File: config.mk
export PLATFORM = ihp-sg13g2
export DESIGN_NAME = level_ramp
export DESIGN_NICKNAME = d
export VERILOG_FILES = /design/src/rtl/level_ramp.sv
export SDC_FILE = /design/constraint.sdc
export NUM_CORES = 1
export LEC_CHECK = 0
export BUFFER_PORTS_ARGS = -buffer_cell sg13g2_buf_2
export CAP_MARGIN = 15
export CORE_MARGIN = 17
export CORE_UTILIZATION = 50
export CTS_CLUSTER_DIAMETER = 200
export CTS_CLUSTER_SIZE = 8
export DETAILED_ROUTE_END_ITERATION = 8
export PLACE_DENSITY = 0.78
export SLEW_MARGIN = 20
export SYNTH_ARGS = -nofsm -noshare
export SYNTH_HDL_FRONTEND = slang
export SYNTH_SLANG_ARGS = --single-unit
File: constraint.sdc
create_clock -name clk -period 1.61 [get_ports clk]
set_input_delay 0.0805 -clock clk [delete_from_list [all_inputs] [get_ports clk]]
set_output_delay 0.0805 -clock clk [all_outputs]
set_load 0.005 [all_outputs]
File: src/rtl/level_ramp.sv
// Ramps the 7-bit mixer gain code one step per FRAMES_PER_STEP audio frames toward a
// clamped target (or MUTE_LEVEL while muted); frames come from a synchronised lrclk.
module level_ramp #(
  parameter int LEVEL_MAX       = 82,
  parameter int MUTE_LEVEL      = 0,
  parameter int RESET_LEVEL     = 0,
  parameter int FRAMES_PER_STEP = 4
) (
  input  logic       clk,
  input  logic       rst_n,
  input  logic       lrclk,
  input  logic       target_valid,
  input  logic [6:0] target,
  output logic       target_ready,
  input  logic       mute,
  output logic [6:0] level,
  output logic       busy,
  output logic       muted,
  output logic [1:0] dbg_state
);

  // Handshake: a target is taken on any clk edge where target_valid && target_ready;
  // target_ready is constantly 1, so the producer never stalls.

  localparam int CW = (FRAMES_PER_STEP > 1) ? $clog2(FRAMES_PER_STEP) : 1;
  localparam logic [CW-1:0] CNT_LAST = CW'(FRAMES_PER_STEP - 1);
  localparam logic [6:0] LMAX  = 7'(LEVEL_MAX);
  localparam logic [6:0] LMUTE = 7'(MUTE_LEVEL);
  localparam logic [6:0] LRST  = 7'(RESET_LEVEL);

  typedef enum logic [1:0] {
    S_IDLE = 2'd0,
    S_UP   = 2'd1,
    S_DOWN = 2'd2
  } state_t;

  state_t        r_state, w_next_state;
  logic          r_s1, r_s2, r_s3;
  logic [6:0]    r_level, r_target, w_next_level;
  logic [CW-1:0] r_cnt, w_next_cnt;
  logic          r_muted;
  logic          w_tick;
  logic [6:0]    w_goal_raw, w_goal, w_target_c;

  assign w_tick     = r_s2 & ~r_s3;
  assign w_target_c = (target > LMAX) ? LMAX : target;
  assign w_goal_raw = mute ? LMUTE : r_target;
  // Clamping the goal keeps saturation safe even if MUTE_LEVEL exceeds LEVEL_MAX.
  assign w_goal     = (w_goal_raw > LMAX) ? LMAX : w_goal_raw;

  always_comb begin
    w_next_state = r_state;
    w_next_level = r_level;
    w_next_cnt   = r_cnt;
    case (r_state)
      S_IDLE: begin
        w_next_cnt = '0;
        if (w_goal > r_level)      w_next_state = S_UP;
        else if (w_goal < r_level) w_next_state = S_DOWN;
      end
      S_UP, S_DOWN: begin
        // A step on this tick follows the current state, even if the goal just moved.
        if (w_tick && (r_level != w_goal)) begin
          if (r_cnt == CNT_LAST) begin
            w_next_cnt = '0;
            if (r_state == S_UP && r_level < LMAX)         w_next_level = r_level + 7'd1;
            else if (r_state == S_DOWN && r_level > 7'd0)  w_next_level = r_level - 7'd1;
          end else begin
            w_next_cnt = r_cnt + CW'(1);
          end
        end
        if (r_level == w_goal)     w_next_state = S_IDLE;
        else if (w_goal > r_level) w_next_state = S_UP;
        else                       w_next_state = S_DOWN;
        if (w_next_state != r_state) w_next_cnt = '0;
      end
      default: begin
        w_next_state = S_IDLE;
        w_next_cnt   = '0;
      end
    endcase
  end

  always_ff @(posedge clk or negedge rst_n) begin
    if (!rst_n) begin
      r_s1     <= 1'b0;
      r_s2     <= 1'b0;
      r_s3     <= 1'b0;
      r_state  <= S_IDLE;
      r_level  <= LRST;
      r_target <= LRST;
      r_cnt    <= '0;
      r_muted  <= 1'b0;
    end else begin
      r_s1    <= lrclk;
      r_s2    <= r_s1;
      r_s3    <= r_s2;
      r_state <= w_next_state;
      r_level <= w_next_level;
      r_cnt   <= w_next_cnt;
      r_muted <= mute && (r_level == LMUTE);
      if (target_valid && target_ready) r_target <= w_target_c;
    end
  end

  assign target_ready = 1'b1;
  assign level        = r_level;
  assign busy         = (r_state != S_IDLE);
  assign muted        = r_muted;
  assign dbg_state    = r_state;

endmodule
# Word level (Yosys, flattened, before mapping)
# Cells that the tools add are included.
# W data, S select, Z words.
# classes
n_eq_ne,8
muxes,15
reduce_logical,10
magnitude_cmp,6
bitwise,2
add_sub_neg,3
# ops
cell,count
$mux W7,5
$mux W2,9
$gt A7 B7 Y1 const B,2
$add A7 B1 Y7 const B,1
$eq A7 B7 Y1,1
$gt A7 B1 Y1 const B,1
$gt A7 B7 Y1,1
$logic_not A7 Y1,1
$lt A7 B7 Y1,1
$lt A7 B7 Y1 const B,1
$ne A7 B7 Y1,1
$sub A7 B1 Y7 const B,1
$ne A3 B3 Y1 const B,2
$eq A2 B2 Y1 const B,2
$logic_and A1 B1 Y1,4
$pmux W2 S2,1
$reduce_and A4 Y1,1
$reduce_bool A2 Y1,2
$add A2 B1 Y2 const B,1
$eq A2 B1 Y1 const B,1
$logic_not A2 Y1,1
$ne A2 B2 Y1,1
$reduce_or A2 Y1,1
$and A1 B1 Y1,1
$not A1 Y1,1
# totals
input_bits,12
output_inout_bits,12
regBits,22

# Longest topological paths before layout
# Gate-level depths: netlist of run 1.
# logic_depth
word_depth,10
mapped_depth,9

# Worst setup path before layout of run 1
# Ideal clock, no wire load.
# synth_path
kind,flip-flop to flip-flop
start,register r_target[5]
end,register r_level[6] (netlist: level[6])
required_time_ps,1485
path_stages_with_launch,9
path_buffers,0
setup_slack_ps,266
setup_ps,125
t_arrival_ps,1219
synth_period_minus_slack_ps,1344
cell_sequence,dfrbpq_1 -> nor2b_2 -> a22oi_1 -> o21ai_1 -> nand4_1 -> nor4_2 -> nor3_2 -> a21o_1 -> a21oi_1
# synth_via
elab_chain_len,6
# synth_lines
item,line,text
start: declaration,39,"logic [6:0] r_level, r_target, w_next_level;"
start signal: assignment,102,if (target_valid && target_ready) r_target <= w_target_c;
$mux W7 (*),47,assign w_goal_raw = mute ? LMUTE : r_target;
$gt A7 B7 Y1,49,assign w_goal = (w_goal_raw > LMAX) ? LMAX : w_goal_raw;
$mux W7 (*),49,
$ne A7 B7 Y1 (*),63,if (w_tick && (r_level != w_goal)) begin
$logic_and A1 B1 Y1 (*),63,
$reduce_and A4 Y1 (no source line) (*),-,
end signal: assignment,99,r_level <= w_next_level;
end: declaration,39,
# Mark *: on every way between the ends. The rest lies on a longest branch, timed or not.
# A chain may end at the register's enable or synchronous reset.

# Final worst setup path of run 1
# layout_path
start,register r_target[6]
end,register r_cnt[1]
# layout_via
elab_chain_len,10
# layout_lines
item,line,text
$mux W7 (*),47,
$gt A7 B7 Y1,49,
$mux W7 (*),49,
$gt A7 B7 Y1,73,else if (w_goal > r_level) w_next_state = S_UP;
$mux W2,73,
$mux W2,72,if (r_level == w_goal) w_next_state = S_IDLE;
$mux W2,55,case (r_state)
$ne A2 B2 Y1,75,if (w_next_state != r_state) w_next_cnt = '0;
$mux W2,75,
$mux W2,55,
end signal: assignment,100,r_cnt <= w_next_cnt;
end: declaration,40,"logic [CW-1:0] r_cnt, w_next_cnt;"
# Mark *: on every way between the ends. The rest lies on a longest branch, timed or not. The select of a mux whose other input is x is not followed.

==> run metrics, run 1 <==
die width=105 um; Buffers on Ports=22; final-stage net count=215; Hold WC Path Type=in -> reg; post-route ant nets=0; worst reg2reg startpoint=r_target[6]; Slew Viols, Final=0; setup violators final=0; Worst-path clk slew=0.04 ns; drt first pass iters=6; Core Util, Final=0.594; Initial Util=0.521; share of cells above drive strength 1=0.182; CP Max Fanout=4; clock skew after layout=0.00532 ns; relative slew slack=0.891; largest net degree at the start of global routing=9; DR WL/cell=22.4 um; Syn Nets=176; yosys warns=1; number of H-tree levels=2; Worst EP required=1.68 ns; Synth cell types=31; area post-placement=2670 um^2; Worst-Margin Slew=0.273 ns; WL final=4540 um; Worst Hold End=r_target[1]; Die H=105 um; Filler cells=266; gpl congestion=0.510; first-pass GRT wire length=7540 um; fmax=641 MHz; final worst-path cycle share=0.968; WS Path Type=reg -> reg; static leakage=133 nW; Register-to-Register Path Depth=11; hold path start=target[1]; syn_area_per_cell=15.2 um^2; peak supply drop=5.44 mV; 1st-iter DRT viols=102; Vias per Instance=6.44; synthesized area=2490 um^2; grt total ovfl=0; Seq/Total Area, Yosys=0.434; I/O Pins=24; Sink Count=22; outcome=completed; antenna violations before repair=0; DP Worst Slack=0.00431 ns; Synth Flop Type=dfrbpq_1; root buffer cell=buf_4; Die Area=10900 um^2; final worst setup slack=0.0509 ns; multi-input logic area=1220 um^2; Post-Synthesis Cells=164; CTS Buf Count=5; final instance area=2830 um^2; CP Capture Type=flop; Via Count=1308; area grow syn2layout=14.0%; Yosys reg bits=22; post-synth top area cell=dfrbpq_1; Tmin final=1.56 ns; hpwl dp=3510 um; register area=1080 um^2; vias in the first global route=1255; core area=4770 um^2; Worst R2R End=r_cnt[1]; MaxCap Viol Count=0; diode count=0; CTS max path bufs=2; dominant cells by area after synthesis=dfrbpq_1 (43%), o21ai_1 (5.1%), a21oi_1 (4.0%); endpoints failing hold=0; max-fanout violation count=0; drt drc=0; Worst Hold Path Cells=3; pwr dens=434 nW/um^2; Skew-Pair Late Insertion Delay=0.19 ns; synth cell count leaders=dfrbpq_1 (22), o21ai_1 (14), inv_1 (13); Reg2Reg Setup Slack=0.05 ns; TAP cells=0; share of the synthesized area in the top cell type=0.434; CTS tree=built; critical path arrival=1.63 ns; num rows=18; top-count cell post-synth=dfrbpq_1; Setup crit start kind=flop; GRT Total Usage=0.0623
-- per-layer routing --
| metal | track usage | up-vias | wire length [um] | part of all wire |
|---|---|---|---|---|
| Metal3 | 0.0815 | 45 | 1850 | 0.41 |
| Metal5 | 0 | - | 7 | 0.0015 |
| Metal1 | - | 670 | - | - |
| Metal4 | 0.00449 | 2 | 204 | 0.045 |
| Metal2 | 0.177 | 591 | 2490 | 0.55 |
-- logic make-up after synthesis --
family / after synthesis / synth area share
simple gates: 67 / 0.261
compound gates: 44 / 0.184
flops: 22 / 0.434
buf+inv: 22 / 0.0708
xor+xnor: 7 / 0.0409
mux: 1 / 0.00730
other cells: 1 / 0.00292
-- layout make-up --
type	instances	share of cell area
Timing Repair Buffer	40	0.126
Clock inverter	2	0.00384
Tie cell	1	0.00256
Clock buffer	5	0.0256
Sequential cell	22	0.382
Inverter	14	0.0275
Multi-Input combinational cell	119	0.432
-- registers in the layout, summed over array words and instances, names as in the netlist --
register,cells
r_target,7
level,7
dbg_state,2
r_cnt,2
r_s3,1
r_s2,1
muted,1
r_s1,1
-- critical path, cell delays in order, from the launching register on --
cell	delay, ns
dfrbpq_2	0.21
buf_1	0.09
and2_1	0.09
a22oi_1	0.06
o21ai_1	0.14
nand4_1	0.18
buf_1	0.12
nor4_2	0.18
buf_2	0.14
nor2_1	0.04
nand3b_1	0.11
nand3_1	0.06
-- power by group --
group | switching (mW) | internal (mW)
Sequential | 0.0282 | 0.775
Clock | 0.119 | 0.118
Combinational | 0.0998 | 0.0881
Total | 0.247 | 0.982
-- stage by stage --
step	power (mW)	hold WS [ns]	TNS (ns)	instances
4_1_cts	1.23	0.0460	0	198
3_5_place_dp	0.985	0.172	0	189
5_1_grt	1.29	0.0504	-0.117	203
3_3_place_gp	0.976	0.172	0	189
2_1_floorplan	0.924	0.113	0	164
6_report	1.23	0.0550	0	203
-- layout by cell type (no fill, tap or decap) --
cell           count
buf_2             23
dfrbpq_1          19
inv_1             15
buf_1             15
o21ai_1           14
nor2_1            12
nor3_1            11
a21oi_1           11
a22oi_1            9
and2_1             7
nor2b_1            7
a21o_1             7
nand2_1            6
xnor2_1            6
buf_4              5
or2_1              4
nand3b_1           4
a221oi_1           3
nand2b_1           3
dfrbpq_2           3
nand4_1            2
nor3_2             2
and3_1             2
or4_1              2
nand3_1            2
inv_2              1
and4_1             1
nor2b_2            1
nor4_2             1
xor2_1             1
mux2_1             1
tiehi              1
dlygate4sd3_1      1
buf_8              1
-- worst max-delay path by stage --
stage | startpoint | to | depth (start not counted) | slack [ns]
2_1_floorplan | r_target[5] | level[6] | 8 | 0.27
3_3_place_gp | r_target[6] | level[5] | 9 | 0.11
4_1_cts | r_target[6] | level[5] | 9 | 0.03
6_report | r_target[6] | r_cnt[1] | 11 | 0.05
3_5_place_dp | r_target[6] | r_cnt[1] | 9 | 0.004
5_1_grt | r_target[6] | level[6] | 10 | -0.04
-- what timing repair did --
item | in CTS | in global routing
hold endpoints to repair | 1 | 0
resized for setup | 0 | 7
pin swaps | 1 | 6
setup endpoints to repair | 1 | 10
cloned | 0 | 0
setup buffers | 1 | 5
hold buffers | 1 | 0
No activity file was read; power rests on OpenSTA's default activity.
==> run 2: changes to the inputs <==
Clock period 1.61 ns to 1.5 ns, I/O delays scaled along.
==> run metrics, run 2 (synthesized netlist as in run 1, its figures left out) <==
share of cells above drive strength 1=0.198 (+0.0159); Metal4 WL=262 um (+28%); end point of the critical path=r_cnt[1]; CTS Buf Count=5 (unchanged); Worst Path Buf+Inv=2 (-1); Worst R2R End=r_cnt[1]; largest net degree at the start of global routing=9 (unchanged); Worst-Margin Slew=0.259 ns (-0.0135 ns); failing checks=negative setup slack; I/O Pins=24 (unchanged); final worst-path cycle share=1.03 (+0.0567); CP cell instances=or2_1, a221oi_1, a221oi_1, a221oi_1, o21ai_1, buf_1, nor3_2, buf_1, o21ai_1, nand3_1; Vias per Instance=6.14 (-4.7%); Register-to-Register Path Depth=10 (-1); hpwl dp=3530 um (+0.72%); total chip power=1.35 mW (+9.4%); final-stage net count=229 (+6.5%); hold path start=target[0]; peak supply drop=3.77 mV (-31%); CTS max path bufs=2 (unchanged); vias in the first global route=1261 (+0.48%); grt total ovfl=0 (unchanged); num rows=18 (unchanged); Hold WC Path Type=in -> reg; Skew-Pair Late Insertion Delay=0.19 ns (about the same); number of H-tree levels=2 (unchanged); clock skew after layout=0.00657 ns (+0.00125 ns); area grow syn2layout=19.6%; most frequent cells in the layout=buf_1 (27), buf_2 (24), dfrbpq_1 (18); post-route ant nets=0 (unchanged); Metal2 Wirelength=2560 um (+2.9%); WS Path Type=reg -> reg; CP Max Fanout=4 (unchanged); endpoints failing hold=0 (unchanged); GRT Total Usage=0.0634 (+0.00106); Reg2Reg Setup Slack=-0.04 ns (-0.09 ns); Metal3 wire length=1990 um (+7.9%); core area=4770 um^2 (unchanged); max-fanout violation count=0 (unchanged); most common cell after layout, fill and taps aside=buf_1; fmax=650 MHz (+1.4%); outcome=finished with violations; DR WL/cell=22.2 um (-0.95%); Worst EP required=1.57 ns (-0.11 ns); Sink Count=22 (unchanged); WL final=4810 um (+5.9%); Top delay family on crit path=compound AO/OA/AOI/OAI gates; Crit-path slowest cell=a221oi_1; Via Count=1333 (+1.9%); diode count=0 (unchanged); drt drc=0 (unchanged); setup violators final=3 (+3); Die Area=10900 um^2 (unchanged); drt first pass iters=4 (-2); die width=105 um (unchanged); Buffers on Ports=22 (unchanged); RSZ-0062 raised after global routing=true; Tmin final=1.54 ns (-0.0214 ns); CTS tree=built; worst hold slack=0.0692 ns (+0.0141 ns); 1st-iter DRT viols=101 (-0.98%); first-pass GRT wire length=7600 um (+0.77%); final worst setup slack=-0.0376 ns (-0.0886 ns); WP depth=10 (-1); Worst setup startpoint=r_target[3]; Post-Place Cells=195 (+3.2%); non-filler cells, final=217 (+6.9%); Slew Viols, Final=0 (unchanged); CP max stage delay=0.21 ns (about the same); CP Capture Type=flop; root buffer cell=buf_4; antenna violations before repair=0 (unchanged); relative slew slack=0.897 (+0.00539); TAP cells=0 (unchanged); Die H=105 um (unchanged); crit-path most repeated cell=a221oi_1; Initial Util=0.521 (unchanged); critical path arrival=1.61 ns (-0.02 ns); Worst-path clk slew=0.04 ns (about the same); worst reg2reg startpoint=r_target[3]; gpl congestion=0.490 (-4.0%); Setup crit start kind=flop; static leakage=127 nW (-4.6%); pwr dens=453 nW/um^2 (+4.4%); MaxCap Viol Count=0 (unchanged)
run 2: changes by cell type in the layout (fill, tap and decap cells not counted), sizes merged:
cell and change:
buf +14
run 2: worst min-delay path by stage:
stage                              to  depth (start not counted)
final                     r_target[0]                          3
after floorplan                  r_s1                          0
after global routing      r_target[0]                          3
after global placement           r_s1                          1
after CTS                 r_target[0]                          3
after detailed placement         r_s1                          1
run 2: timing repair:
| action | CTS | global route |
|---|---|---|
| resized for setup | 0 | 11 |
| hold buffers | 1 | 0 |
| pin swaps | 2 | 10 |
| endpoints found under the setup margin | 3 | 11 |
| hold endpoints to repair | 1 | 0 |
| setup buffers | 1 | 13 |
run 2: power by group:
| group | switching (mW) | internal (mW) |
|---|---|---|
| registers | 0.0229 | 0.834 |
| clock network | 0.130 | 0.127 |
| logic | 0.125 | 0.107 |
| total | 0.278 | 1.07 |
run 2: final cells by class:
class	count	area, um^2
sequential	22	1090
inverter	14	78.0
timing repair buffer	54	477
clock buffer	5	72.6
multi-input combinational	119	1240
tie	1	7.26
fill	261	1800
clock inverter	2	10.9
run 2: tightest hold or removal path: cells and delay by family:
kind	cells	cell delay, ns
buf+inv	2	0.09
compound gates	1	0.06
run 2: metal layers:
metal,part of all wire,GRT usage
Metal5,0,0
Metal4,0.054,0
Metal3,0.41,0.0939
Metal2,0.53,0.169
run 2: metrics by stage:
step | setup TNS [ns] | setup slack (ns) | instance area, um^2 | utilization
2_1_floorplan | 0 | 0.156 | 2490 | -
3_5_place_dp | -0.0218 | -0.0218 | 2710 | 0.569
6_report | -0.0831 | -0.0376 | 2970 | 0.623
5_1_grt | -0.566 | -0.138 | 2970 | 0.623
4_1_cts | -0.000304 | -0.000304 | 2820 | 0.591
3_3_place_gp | 0 | 0.0616 | 2710 | 0.569
==> run 3: changes to the inputs <==
Settings changed: SETUP_SLACK_MARGIN set to 0.4.
==> run metrics, run 3 (synthesized netlist as in run 1, its figures left out) <==
Core Util, Final=0.632 (+0.00875); first-pass GRT wire length=8150 um (+7.3%); Worst Hold End=r_target[1]; Worst EP required=1.58 ns (about the same); DR WL/cell=22.1 um (-0.13%); crit-path most repeated cell=a221oi_1; Setup crit start kind=flop; vias in the first global route=1346 (+6.7%); Crit-path slowest cell=dfrbpq_2; Die H=105 um (unchanged); share of cells above drive strength 1=0.247 (+0.0484); number of H-tree levels=2 (unchanged); area post-placement=2720 um^2 (+0.20%); Metal2 Wirelength=2620 um (+2.5%); MaxCap Viol Count=0 (unchanged); endpoints failing hold=0 (unchanged); max-fanout violation count=0 (unchanged); peak supply drop=4.37 mV (+16%); non-filler cells, final=219 (+0.92%); GRT Total Usage=0.0672 (+0.00376); Metal3 wire length=1960 um (-1.9%); TAP cells=0 (unchanged); Tmin final=1.40 ns (-0.137 ns); antenna violations before repair=0 (unchanged); drt drc=0 (unchanged); Skew-Pair Late Insertion Delay=0.19 ns (about the same); RSZ-0062 raised after global routing=true; Worst setup startpoint=r_target[3]; worst reg2reg startpoint=r_target[3]; hpwl dp=3590 um (+1.6%); drt first pass iters=4 (unchanged); Via Count=1336 (+0.23%); total chip power=1.35 mW (+0.63%); grt total ovfl=0 (unchanged); pwr dens=449 nW/um^2 (-0.76%); Top delay family on crit path=compound AO/OA/AOI/OAI gates; Initial Util=0.521 (unchanged); WL final=4850 um (+0.79%); diode count=0 (unchanged); Worst R2R End=r_cnt[1]; Sink Count=22 (unchanged); num rows=18 (unchanged); Worst-path clk slew=0.05 ns (about the same); fmax=714 MHz (+9.8%); area grow syn2layout=21.2%; most common cell after layout, fill and taps aside=buf_1; final instance area=3010 um^2 (+1.4%); die width=105 um (unchanged); Post-Place Cells=192 (-1.5%); 1st-iter DRT viols=92 (-8.9%); final-stage net count=231 (+0.87%); root buffer cell=buf_4; I/O Pins=24 (unchanged); Reg2Reg Setup Slack=0.1 ns (+0.14 ns); post-route ant nets=0 (unchanged); largest net degree at the start of global routing=9 (unchanged); CP Max Fanout=4 (unchanged); CTS tree=built; relative slew slack=0.898 (+0.00101); CP max stage delay=0.19 ns (-0.02 ns); Die Area=10900 um^2 (unchanged); CP cell instances=or2_1, a221oi_1, a221oi_1, a221oi_1, o21ai_1, buf_2, nor3_2, nand3b_1, nand3_1; setup violators final=0 (-3); static leakage=125 nW (-2.1%); Worst-Margin Slew=0.257 ns (-0.00254 ns); CTS max path bufs=2 (unchanged); Worst Path Buf+Inv=1 (-1); hold path start=target[1]; Metal4 WL=274 um (+4.6%); clock skew after layout=0.00542 ns (-0.00114 ns); Buffers on Ports=22 (unchanged); total negative setup slack=0 ns (+0.0831 ns); critical path arrival=1.48 ns (-0.13 ns); Hold WC Path Type=in -> reg; Vias per Instance=6.10 (-0.69%); outcome=completed; Register-to-Register Path Depth=9 (-1); Slew Viols, Final=0 (unchanged); most frequent cells in the layout=buf_1 (28), buf_2 (26), inv_1 (15); final worst-path cycle share=0.934 (-0.0913); CTS Buf Count=5 (unchanged); gpl congestion=0.495 (+0.96%); WS Path Type=reg -> reg; Worst Hold Path Cells=3 (unchanged); CP Capture Type=flop; core area=4770 um^2 (unchanged)
==> run 3: cell count changes in the layout (fill, tap and decap cells not counted), moves of 2 or more <==
cell and delta:
nor2b_1 -2, dfrbpq_1 -4, dfrbpq_2 +4, nor2b_2 +2
nor3_2 +2, nor3_1 -2, buf_2 +2
==> run 3: cell type report <==
class / count / area [um^2]
multi-input combinational: 119 / 1270
fill: 261 / 1750
clock inverter: 2 / 10.9
timing repair buffer: 56 / 479
tie: 1 / 7.26
inverter: 14 / 78.0
sequential: 22 / 1090
clock buffer: 5 / 72.6
==> run 3: power by group <==
| group | total, mW | internal [mW] | switching (mW) |
|---|---|---|---|
| Sequential | 0.855 | 0.834 | 0.0208 |
| Clock | 0.255 | 0.127 | 0.129 |
| Combinational | 0.243 | 0.112 | 0.131 |
| Total | 1.35 | 1.07 | 0.280 |
==> run 3: stage by stage <==
| stage | hold slack [ns] | setup WS, ns |
|---|---|---|
| 2_1_floorplan | 0.107 | 0.199 |
| 3_5_place_dp | 0.166 | 0.0102 |
| 6_report | 0.0566 | 0.0993 |
| 4_1_cts | 0.0459 | 0.124 |
| 5_1_grt | 0.0465 | -0.0119 |
| 3_3_place_gp | 0.166 | 0.0986 |
==> run 3: worst register-to-register path, stage by stage, from the launching register on <==
cell      delay, ns
dfrbpq_2       0.19
or2_1          0.10
a221oi_1       0.18
a221oi_1       0.14
a221oi_1       0.16
o21ai_1        0.11
buf_2          0.11
nor3_2         0.13
nand3b_1       0.12
nand3_1        0.05
==> run 3: how the worst max path moves through the flow <==
stage	end	slack [ns]	cells past startpoint
finish	r_cnt[1]	0.1	9
detailed placement	r_cnt[0]	0.01	8
global placement	level[5]	0.1	8
CTS	r_cnt[1]	0.12	9
global route	r_cnt[1]	-0.01	9
floorplan	r_cnt[1]	0.20	9
==> run 3: per-layer routing <==
metal   track usage  part of all wire
Metal5            0                 0
Metal2        0.185              0.54
Metal4      0.00135             0.057
Metal3       0.0943              0.40
==> run 3: repair_timing <==
item | CTS | global route
resized for setup | 8 | 6
setup endpoints to repair | 11 | 11
setup buffers | 17 | 2
pin swaps | 12 | 12
hold endpoints to repair | 1 | 0
hold buffers | 1 | 0
